## src/rtl/timer_device.sv

```systemverilog
// Programmable interval timer: CTRL/PRESET/COUNT registers, one-shot or
// auto-reload countdown, masked interrupt request.
module timer_device #(
  parameter int unsigned CNT_WIDTH = 32
) (
  input  logic        clk,
  input  logic        reset,
  input  logic [1:0]  Addr,
  input  logic        We,
  input  logic [31:0] DIn,
  output logic [31:0] DOut,
  output logic        IRQ
);

  localparam int unsigned CTRL_WIDTH = 4;
  localparam int unsigned EN_BIT     = 0;
  localparam int unsigned IM_BIT     = 3;

  localparam logic [1:0] ADDR_CTRL   = 2'd0;
  localparam logic [1:0] ADDR_PRESET = 2'd1;
  localparam logic [1:0] ADDR_COUNT  = 2'd2;

  localparam logic [1:0] MODE_RELOAD = 2'b01;

  typedef enum logic [1:0] {
    ST_IDLE,
    ST_LOAD,
    ST_CNT,
    ST_INT
  } state_e;

  state_e                state_q,    state_d;
  logic [CTRL_WIDTH-1:0] ctrl_q,     ctrl_d;
  logic [CNT_WIDTH-1:0]  preset_q,   preset_d;
  logic [CNT_WIDTH-1:0]  count_q,    count_d;
  logic                  irq_flag_q, irq_flag_d;
  logic                  irq_q,      irq_d;

  // Next-state: timer sequencing first, then CPU writes override CTRL/PRESET.
  always_comb begin
    state_d    = state_q;
    ctrl_d     = ctrl_q;
    preset_d   = preset_q;
    count_d    = count_q;
    irq_flag_d = irq_flag_q;

    unique case (state_q)
      ST_IDLE: begin
        if (ctrl_q[EN_BIT]) state_d = ST_LOAD;
      end
      ST_LOAD: begin
        count_d = preset_q;
        state_d = ST_CNT;
      end
      ST_CNT: begin
        if (!ctrl_q[EN_BIT]) begin
          state_d = ST_IDLE;
        end else if (count_q == '0) begin
          irq_flag_d = 1'b1;
          state_d    = ST_INT;
        end else begin
          count_d = count_q - CNT_WIDTH'(1);
        end
      end
      ST_INT: begin
        if (ctrl_q[2:1] == MODE_RELOAD) begin
          irq_flag_d = 1'b0;
          state_d    = ST_LOAD;
        end else begin
          ctrl_d[EN_BIT] = 1'b0;
          state_d        = ST_IDLE;
        end
      end
      default: state_d = ST_IDLE;
    endcase

    // A CTRL write replaces whatever the sequencer did to CTRL and drops the flag.
    if (We) begin
      if (Addr == ADDR_CTRL) begin
        ctrl_d     = DIn[CTRL_WIDTH-1:0];
        irq_flag_d = 1'b0;
      end else if (Addr == ADDR_PRESET) begin
        preset_d = DIn[CNT_WIDTH-1:0];
      end
    end

    irq_d = irq_flag_d & ctrl_d[IM_BIT];
  end

  // State and register bank, asynchronously cleared.
  always_ff @(posedge clk or negedge reset) begin
    if (!reset) begin
      state_q    <= ST_IDLE;
      ctrl_q     <= '0;
      preset_q   <= '0;
      count_q    <= '0;
      irq_flag_q <= 1'b0;
      irq_q      <= 1'b0;
    end else begin
      state_q    <= state_d;
      ctrl_q     <= ctrl_d;
      preset_q   <= preset_d;
      count_q    <= count_d;
      irq_flag_q <= irq_flag_d;
      irq_q      <= irq_d;
    end
  end

  // Zero-latency register read mux.
  always_comb begin
    DOut = 32'd0;
    unique case (Addr)
      ADDR_CTRL:   DOut = 32'(ctrl_q);
      ADDR_PRESET: DOut = 32'(preset_q);
      ADDR_COUNT:  DOut = 32'(count_q);
      default:     DOut = 32'd0;
    endcase
  end

  assign IRQ = irq_q;

endmodule

```

## config.mk

```make
export PLATFORM = asap7
export DESIGN_NAME = timer_device
export DESIGN_NICKNAME = d
export VERILOG_FILES = /design/src/rtl/timer_device.sv
export SDC_FILE = /design/constraint.sdc
export NUM_CORES = 1
export LEC_CHECK = 0
export ABC_AREA = 0
export BUFFER_PORTS_ARGS = -buffer_cell BUFx2_ASAP7_75t_R
export CAP_MARGIN = 10
export CELL_PAD_IN_SITES_DETAIL_PLACEMENT = 0
export CELL_PAD_IN_SITES_GLOBAL_PLACEMENT = 1
export CORE_MARGIN = 1
export CORE_UTILIZATION = 35
export CORNER = BC
export CTS_BUF_LIST = BUFx4_ASAP7_75t_R
export DETAILED_ROUTE_END_ITERATION = 12
export GPL_ROUTABILITY_DRIVEN = 1
export PLACE_DENSITY_LB_ADDON = 0.1
export SKIP_CTS_REPAIR_TIMING = 1
export SYNTH_ARGS = -nofsm -noshare
export SYNTH_HDL_FRONTEND = slang
export SYNTH_SLANG_ARGS = --single-unit
```

## constraint.sdc

```tcl
# times in ps, capacitances in fF
create_clock -name clk -period 610 [get_ports clk]
set_input_delay 91.5 -clock clk [delete_from_list [all_inputs] [get_ports clk]]
set_output_delay 91.5 -clock clk [all_outputs]
set_load 1 [all_outputs]
```

; Word-level counts from Yosys, hierarchy flattened
; Cells that the tools add are included.
[totals]
regBits = 72
wordCells = 47
out_inout_bits = 33
[classes]
n_eq_ne = 10
mux = 19
reduce_logical = 8
bitwise_logic = 2
n_addsub = 1
[ops]
columns = op, count
row1 = 32-bit one-hot mux with 3 select lines, 1
row2 = 32-bit two-way mux, 2
row3 = 32-bit one-hot mux with 2 select lines, 1
row4 = 32-bit zero test, 1
row5 = "32-bit by 1-bit subtractor with 32-bit output, second input constant", 1
row6 = 1-bit two-way mux, 8
row7 = 4-bit two-way mux, 2
row8 = 2-bit one-hot mux with 4 select lines, 1
row9 = "2-bit by 1-bit equality test with 1-bit output, second input constant", 3
row10 = "2-bit equality test, second input constant", 3
row11 = 2-bit two-way mux, 3
row12 = "2-bit != test, second input constant", 3
row13 = 3-bit AND reduction, 2
row14 = 2-bit zero test, 2
row15 = 2-bit AND reduction, 2
row16 = "3-bit != test, second input constant", 1
row17 = 1-bit one-hot mux with 2 select lines, 1
row18 = 2-bit nonzero test, 1
row19 = 1-bit AND, 1
row20 = 1-bit inverter, 1

; Logic depth before layout (Yosys ltp)
; Gate-level depths: netlist of run 1.
[depth]
depth_word = 7
mapped_depth = 9

; Worst setup path before layout of run 1
; No wires, ideal clock.
[synth_path]
path_kind = input-to-output
startpoint = in Addr[0]
endpoint = out DOut[11]
path_stages = 5
path_slack_ps = 297.5
t_arrival_ps = 221.0
path_cell_list = BUFx2 > INVx1 > NAND2x1 > BUFx2 > OAI22x1
[synth_between]
elab_chain_cells = 2
word_cells_on_any_way = 4
[synth_lines]
columns = item, line_no
row1 = "start, declared", 8  ; input logic [1:0] Addr,
row2 = "2-bit equality test, or another cell as far along", 112  ; unique case (Addr)
row3 = 32-bit one-hot mux with 3 select lines *, 112
row4 = "end, declared", 11  ; output logic [31:0] DOut,
; Every way passes the cells marked *; elsewhere a longest branch is shown, timed or not.

; Final worst setup path of run 1
[layout_path]
startpoint = in Addr[1]
endpoint = out DOut[8]
; Same word-level chain as after synthesis.

==> flow_metrics.tcl, run 1 <==
set metrics [dict create \
    final_nets 606 \
    dp_slack_ps 225.9 \
    wl_m4_um 81 \
    path_clk_slew_ps 15 \
    power_frac_comb_pct 45.5 \
    viasPerCell 7.060 \
    m2_length_um 624 \
    synth_top_cell_area_share_pct 42.99 \
    register_area_um2 27.29 \
    fin_setup_tns_ps 0 \
    drt_wl_total_um 1515 \
    die_x_um 15.47 \
    hold_viol 0 \
    critPathCaptureType "output port" \
    dp_hpwl_um 1035 \
    clkPwrFrac_pct 13.1 \
    cts.path.max_buffers 2 \
    initial_core_util_pct 35.84 \
    worstHoldPathType "reg2reg" \
    grt_pass1_vias 4519 \
    core_um2 177.2 \
    vias 4723 \
    avgRoutedWirePerCell_um 2.265 \
    fin_ws_ps 225.2 \
    min_period_ps 384.8 \
    cts-root-buf "BUFx4" \
    crit_slowest_cell "NAND2x1" \
    max_stage_delay_ps 72 \
    cap_viol_max_count 0 \
    required_ps 519 \
    crit_type "in2out" \
    die-area_um2 239.3 \
    post-route-period-util_pct 63.08 \
    clk_latency_ps 47 \
    power.internal_uw 434.6 \
    fp.dieH_um 15.47 \
    cts_buffers 9 \
    drive_gt1_share_pct 26.09 \
    netlist_instances 449 \
    sw_frac_of_total_pct 43.30 \
    diodes 0 \
    worst_pin_slew_ps 170.1 \
    numPortBuffers 69 \
    clkSinkCount 72 \
    worst_setup_path_start_kind "primary input" \
    p_per_area_nw_per_um2 10470 \
    cts-htree-levels 3 \
    gp_congestion 0.5262 \
    path_cells "BUFx2, INVx1, NAND2x1, BUFx3, OAI22x1, BUFx2" \
    rsz0062_at_grt "false" \
    postLayoutCellArea_um2 73.22 \
    first_pass_iters 3 \
    status "complete, no violations" \
    synth_area_leader_cell "DFFASRHQNx1" \
    synth_area_um2 63.50 \
    drt_iter0_drc 80 \
    yosysUniqueCellTypes 27 \
    cts_tree "done" \
    postSynthAreaPerCell_um2 0.1414 \
    overflow 0 \
    final_cell_mix "DFFASRHQNx1 (72), TIEHIx1 (72), AO21x1 (72)" \
    m3_length_um 756 \
    yosysSeqAreaShare_pct 42.99 \
    slew_viol_final 0 \
    antenna_left 0 \
    grt_use_total_pct 7.784 \
    crit_top_cell "BUFx2" \
    max-vdd-ir-drop_v 0.002077 \
    multi_input_area_um2 31.46 \
    synth_area_leaders "DFFASRHQNx1 (43%), AO21x1 (9.9%), OAI22x1 (9.4%), AND2x2 (5.2%), BUFx2 (3.3%)" \
    drc 0 \
    p_sw_uw 332.0 \
    grt_pass1_wl_um 2371 \
    fillers 979 \
    seqPwrFrac_pct 41.5 \
    syn_to_final_growth_pct 15.32 \
    arrival_ps 293 \
    ys.warnings.count 1 \
    fmax_mhz 2599 \
    fin_skew_ps 2.785 \
    place_area_um2 72.03 \
    path_max_fanout 17 \
    hold_ws_ps 43.13 \
    max_slew_margin_pct 46.85 \
    p_leak_uw 0.03146 \
    num_rows 49 \
    grt_max_degree 54 \
    ioPinCount 70 \
    setup_violations 0 \
    ys_ff_latch 72 \
]
-- layer usage --
layer | part of all wire [%] | vias to the layer above | GRT usage, %
M1 | - | 1766 | -
M2 | 41 | 2705 | 17.45
M3 | 50 | 202 | 15.94
M4 | 5.3 | 50 | 1.924
M5 | 3.5 | 0 | 2.592
M6 | 0 | 0 | 0
M7 | 0 | - | 0
-- registers in the layout (all words and copies together), names as in the netlist --
name / cells
count_q: 32
irq_flag_q: 1
preset_q: 32
state_q: 2
ctrl_q: 4
IRQ: 1
-- worst paths after layout --
| kind | start | endpoint | slack, ps | cells after the start |
|---|---|---|---|---|
| max in group asynchronous | reset | preset_q[10] | 456 | 2 |
| min in group asynchronous | reset | preset_q[17] | 66 | 1 |
| worst max register to register | count_q[0] | count_q[7] | 270 | 6 |
| worst max-delay path | Addr[1] | DOut[8] | 225 | 6 |
| worst min register to register | count_q[3] | count_q[3] | 43 | 1 |
| worst min-delay path | count_q[3] | count_q[3] | 43 | 1 |
-- synthesized netlist by cell type --
cell type / instances
AO21x1: 72
DFFASRHQNx1: 72
INVx1: 41
OAI22x1: 41
AND2x2: 38
BUFx2: 29
AND3x1: 21
NOR2x1: 18
OA21x2: 17
AOI21x1: 15
NAND2x1: 12
OAI21x1: 12
AND4x1: 11
AO32x1: 10
AO22x1: 7
AOI22x1: 6
AND5x1: 5
OR3x1: 5
BUFx3: 4
BUFx6f: 3
OR2x2: 3
AND5x2: 2
AOI211x1: 1
NOR2x2: 1
OA22x2: 1
OR4x1: 1
TIEHIx1: 1
-- cell families (layout without fill, tap and decap cells) --
logic type | after synthesis | in the layout | synth area share, %
other | 1 | 72 | 0.06889
buffers and inverters | 77 | 128 | 7.394
AO/OA/AOI/OAI | 182 | 182 | 32.19
flip-flops | 72 | 72 | 42.99
AND/OR/NAND/NOR | 117 | 117 | 17.36
-- worst max-delay path: cells and delay by family --
kind,cells,cell delay [ps]
AND/OR/NAND/NOR,1,72
AO/OA/AOI/OAI,1,13
buffers and inverters,4,103
-- cell type report --
| cell class | instances | share of cell area, % |
|---|---|---|
| clock buffer | 10 | 1.394 |
| sequential | 72 | 37.28 |
| clock inverter | 3 | 0.2389 |
| multi-input combinational | 299 | 42.97 |
| inverter | 41 | 2.449 |
| timing repair buffer | 74 | 7.467 |
| tie | 72 | 4.301 |
| tap | 98 | 3.903 |
-- power by group through the flow --
stage	clock network [µW]	registers, µW	logic [µW]
5_1_grt	109	323	366
3_3_place_gp	0	323	345
2_1_floorplan	0	292	333
6_report	100	318	349
4_1_cts	103	318	349
3_5_place_dp	0	322	348
-- stage by stage --
step	utilization, %	power (µW)	instances
finish	41.33	766.6	669
global route	41.33	797.9	669
CTS	41.33	770.3	669
detailed placement	40.65	670.1	656
global placement	40.65	667.9	656
floorplan	-	625.7	520
Note: power is estimated with default switching activity, not from simulation.
==> inputs of run 2 (changes only) <==
Settings changed: ABC_AREA 0 to 1.
Clock period 610 ps to 361 ps, I/O delays scaled along.
==> flow_metrics.tcl, run 2 <==
set metrics [dict create \
    endpoint "count_q[6]" \
    clkSinkCount 72 \
    dp_hpwl_um 1200 \
    max_slew_margin_pct 48.28 \
    max-vdd-ir-drop_v 0.004429 \
    final_common_cell "INVx1" \
    crit_type "reg2reg" \
    antenna_left 0 \
    grt_use_total_pct 7.840 \
    clk_latency_ps 48 \
    fin_skew_ps 3.151 \
    async_reset_ff_share_pct 100.0 \
    synthXorXnorAreaFrac_pct 1.354 \
    overflow 0 \
    syn_to_final_growth_pct 16.00 \
    hold_viol 0 \
    busiest_layer "M2" \
    dp.cells 783 \
    reg2reg_depth 9 \
    drc 0 \
    synth_area_leader_cell "DFFASRHQNx1" \
    use_m3_pct 15.90 \
    power.internal_uw 784.0 \
    power_frac_comb_pct 54.4 \
    crit_slowest_cell "DFFASRHQNx1" \
    p_per_area_nw_per_um2 18110 \
    cts_buffers 9 \
    final_nets 727 \
    die-area_um2 264.0 \
    ioPinCount 70 \
    clkPwrFrac_pct 13.0 \
    avgRoutedWirePerCell_um 2.076 \
    reg2reg_from "count_q[0]" \
    grt_max_degree 46 \
    arrival_ps 323 \
    worst_pin_slew_ps 165.5 \
    drive_gt1_share_pct 19.14 \
    m2_length_um 702 \
    ys_ff_latch 72 \
    min_period_ps 289.6 \
    final_cell_mix "INVx1 (85), DFFASRHQNx1 (72), TIEHIx1 (72)" \
    synthAdderAreaFrac_pct 0 \
    path_clk_slew_ps 18 \
    reg.largest.list "count_q (32), preset_q (32), ctrl_q (4)" \
    path_cells "NAND2x2, NOR2x2, NAND2x2, NOR2x2, NAND2x2, AOI21x1, BUFx6f, OAI21x1, OA21x2" \
    num_rows 52 \
    core_um2 199.4 \
    postSynthAreaPerCell_um2 0.1271 \
    worst-r2r-setup-slack_ps 71 \
    numPortBuffers 69 \
    crit_top_cell "NAND2x2" \
    gp_congestion 0.5604 \
    fp.dieH_um 16.25 \
    wl_m4_um 87 \
    grt_pass1_wl_um 2635 \
    p_sw_uw 709.0 \
    synthTopCellsByCount "INVx1 (85), DFFASRHQNx1 (72), AO21x1 (70)" \
    yosys.area_share.simple_pct 24.91 \
    m4_usage_pct 1.845 \
    grt_util_m2_pct 18.08 \
    synth_area_leaders "DFFASRHQNx1 (38%), AO21x1 (8.6%), NAND2x1 (7.1%), NOR2x1 (7.0%), OAI21x1 (6.4%)" \
    fin_cells 799 \
    first_pass_iters 4 \
    required_ps 395 \
    worstSetupStartpoint "count_q[0]" \
    worst_setup_path_start_kind "flip-flop" \
    seqPwrFrac_pct 32.6 \
    rsz0062_at_grt "false" \
    cts-root-buf "BUFx4" \
    viasPerCell 6.531 \
    path_max_fanout 28 \
    critPathCaptureType "flip-flop" \
    cts-htree-levels 3 \
    initial_core_util_pct 35.64 \
    yosysSeqAreaShare_pct 38.41 \
    setup_violations 0 \
    slew_viol_final 0 \
    post-route-period-util_pct 80.22 \
    worstHoldPathType "in2reg" \
    fin_setup_tns_ps 0 \
    max_stage_delay_ps 56 \
    synth_comb_area_leader "compound AO/OA/AOI/OAI gates" \
    cts_tree "done" \
    m3_length_um 821 \
    yosysMostFrequentCell "INVx1" \
    diodes 0 \
    ys.warnings.count 1 \
    cap_viol_max_count 0 \
    synthFlopType "DFFASRHQNx1" \
    drt_wl_total_um 1659 \
    die_x_um 16.25 \
    status "complete, no violations" \
    yosysUniqueCellTypes 27 \
    fmax_mhz 3453 \
    netlist_instances 559 \
    synth_compound_area_share_pct 26.63 \
    synth_area_um2 71.06 \
    p_leak_uw 0.03751 \
    grt_pass1_vias 5077 \
    vias 5218 \
    cts.path.max_buffers 2 \
    synth_top_cell_area_share_pct 38.41 \
    sw_frac_of_total_pct 47.49 \
    drt_iter0_drc 70 \
    r2r-end "count_q[6]" \
]
==> run 2: cell types whose count changed after synthesis, sizes merged, moves of 8 or more <==
cell	delta
AND2	-21
AND3	+15
AND4	-8
AO22	+25
AO32	-10
INV	+45
NAND2	+49
NOR2	+40
OAI21	+27
OAI22	-40
==> run 2: final cells by class <==
cell class	count	area, µm²
Sequential cell	72	27.29
Timing Repair Buffer	78	6.109
Inverter	86	3.791
Fill cell	1134	117.0
Tap cell	104	3.033
Tie cell	72	3.149
Clock buffer	12	1.225
Multi-Input combinational cell	371	37.59
Clock inverter	4	0.2479
==> run 2: cells by family after synthesis <==
family / count (synthesis)
AO/OA/AOI/OAI: 176
other: 1
XOR/XNOR: 6
flip-flops: 72
buffers and inverters: 115
AND/OR/NAND/NOR: 189
==> run 2: metal layers <==
metal | up-vias | share of wire (%)
M1 | 2023 | -
M5 | 0 | 2.9
M3 | 181 | 49
M6 | 0 | 0
M4 | 49 | 5.2
M7 | - | 0
M2 | 2965 | 42
==> run 2: power by group through the flow <==
stage | sequential, µW | clock, µW | combinational, µW
after floorplan | 475 | 0 | 720
after global placement | 494 | 0 | 812
after detailed placement | 496 | 0 | 814
after CTS | 489 | 196 | 817
after global routing | 495 | 206 | 859
final | 487 | 194 | 812
==> run 2: how the worst min path moves through the flow <==
stage | start | slack (ps) | to | depth (start not counted)
2_1_floorplan | reset | 37 | IRQ | 0
4_1_cts | DIn[0] | 19 | ctrl_q[0] | 3
6_report | DIn[0] | 21 | ctrl_q[0] | 3
3_3_place_gp | count_q[5] | 42 | count_q[5] | 1
3_5_place_dp | count_q[2] | 42 | count_q[2] | 1
5_1_grt | DIn[3] | 18 | ctrl_q[3] | 2
==> run 2: worst max-delay path, delay by kind of cell (launching register included) <==
| family | cells | cell delay [ps] |
|---|---|---|
| AOI/OAI and AO/OA | 3 | 73 |
| and+or+nand+nor | 5 | 93 |
| DFF | 1 | 56 |
| buffers and inverters | 1 | 35 |
==> run 2: through the flow <==
stage	total power (µW)	cell area, µm²	util [%]	hold WS [ps]	setup slack, ps
floorplan	1195	74.17	-	37.25	134.0
global placement	1306	80.96	40.60	41.51	83.13
detailed placement	1309	80.96	40.60	42.18	78.57
CTS	1502	82.44	41.34	18.52	76.14
global route	1560	82.44	41.34	17.67	61.79
finish	1493	82.44	41.34	21.00	71.39
==> inputs of run 3 (changes only) <==
Clock period 361 ps to 270 ps, I/O delays scaled along.
==> flow_metrics.tcl, run 3 (synthesis results as in run 2) <==
set metrics [dict create \
    grt_pass1_wl_um 2696 \
    viasPerCell 6.527 \
    path_max_fanout 18 \
    fin_cells 806 \
    final_cell_mix "INVx1 (85), DFFASRHQNx1 (72), TIEHIx1 (72)" \
    diodes 0 \
    power.internal_uw 1044 \
    cts_buffers 9 \
    cts.path.max_buffers 2 \
    critPathCaptureType "flip-flop" \
    fin_ws_ps 19.73 \
    max_slew_margin_pct 67.74 \
    cap_viol_max_count 0 \
    worst_setup_path_start_kind "flip-flop" \
    multi_input_area_um2 37.59 \
    rsz0062_at_grt "false" \
    sw_frac_of_total_pct 47.73 \
    cts_tree "done" \
    clkSinkCount 72 \
    cts-root-buf "BUFx4" \
    p_per_area_nw_per_um2 24070 \
    fp.dieH_um 16.25 \
    grt_pass1_vias 5189 \
    max-vdd-ir-drop_v 0.004899 \
    grt_max_degree 47 \
    worst-r2r-setup-slack_ps 20 \
    fmax_mhz 3996 \
    grt_use_total_pct 8.093 \
    die_x_um 16.25 \
    crit_slowest_cell "DFFASRHQNx1" \
    max_stage_delay_ps 51 \
    drive_gt1_share_pct 19.94 \
    required_ps 304 \
    setup_violations 0 \
    hold_viol 0 \
    clkPwrFrac_pct 12.1 \
    path_clk_slew_ps 17 \
    drc 0 \
    p_sw_uw 953.0 \
    drt_wl_total_um 1688 \
    overflow 0 \
    fin_skew_ps 3.348 \
    initial_core_util_pct 35.64 \
    core_um2 199.4 \
    dp_hpwl_um 1236 \
    arrival_ps 284 \
    power_frac_comb_pct 56.2 \
    min_period_ps 250.3 \
    vias 5261 \
    die-area_um2 264.0 \
    status "complete, no violations" \
    fin_setup_tns_ps 0 \
    drt_iter0_drc 101 \
    ioPinCount 70 \
    postLayoutCellArea_um2 82.95 \
    antenna_left 0 \
    first_pass_iters 4 \
    final_common_cell "INVx1" \
    register_area_um2 27.29 \
    worstHoldPathType "in2async" \
    dp_slack_ps 20.44 \
    worst_pin_slew_ps 103.2 \
    gp_congestion 0.5703 \
    dp.cells 791 \
    slew_viol_final 0 \
    fillers 1119 \
    crit_type "reg2reg" \
    post-route-period-util_pct 92.69 \
    reg.largest.list "count_q (32), preset_q (32), ctrl_q (4)" \
    cts-htree-levels 3 \
    clk_latency_ps 48 \
    power_uw 1997 \
    place_area_um2 81.60 \
    num_rows 52 \
    path_cells "NAND2x1, NOR2x1, NAND2x1, NOR2x2, NAND2x2, AOI21x1, BUFx3, OA21x2, NOR2x1" \
    avgRoutedWirePerCell_um 2.094 \
    final_nets 735 \
    seqPwrFrac_pct 31.7 \
    syn_to_final_growth_pct 16.72 \
    p_leak_uw 0.03813 \
    numPortBuffers 69 \
]
## run 3: cell count changes in the layout (fill, tap and decap cells not counted), sizes merged
cell  previous run  this run
INV             90        91
BUF             90        96
## run 3: power groups by stage
stage	clock network (µW)	registers [µW]	logic, µW
final	241	634	1120
after global routing	258	643	1180
after CTS	246	635	1130
after detailed placement	0	644	1120
after global placement	0	643	1120
after floorplan	0	636	962
## run 3: layout make-up
class	instances	area share, %
Clock buffer	10	1.230
Multi-Input combinational cell	371	45.32
Inverter	86	4.570
Timing Repair Buffer	86	8.139
Sequential cell	72	32.91
Tie cell	72	3.797
Clock inverter	5	0.3867
Tap cell	104	3.656
## run 3: path summary, 6_finish.rpt
kind | cells after the start | endpoint | startpoint
setup / recovery | 9 | count_q[13] | count_q[9]
hold / removal | 1 | preset_q[18] | reset
setup reg to reg | 9 | count_q[13] | count_q[9]
hold reg to reg | 1 | count_q[5] | count_q[5]
max in group asynchronous | 2 | preset_q[9] | reset
min in group clk | 2 | ctrl_q[3] | DIn[3]
## run 3: stage by stage
stage,hold WS [ps],utilization (%)
after global routing,2.959,41.60
after detailed placement,41.91,40.93
after global placement,41.57,40.93
after CTS,4.091,41.60
final,5.101,41.60
after floorplan,23.60,-
## run 3: per-layer routing
metal	wire, µm	GRT usage, %	vias up
M1	-	-	2038
M2	688	18.46	2934
M3	837	16.45	236
M4	113	2.039	53
M5	48	2.456	0
M6	0	0	0
M7	0	0	-
## run 3: critical path, delay by kind of cell (launching register included)
family                 cells  cell delay [ps]
AND/OR/NAND/NOR            6              102
buffers and inverters      1               34
AO/OA/AOI/OAI              2               46
flip-flops                 1               51
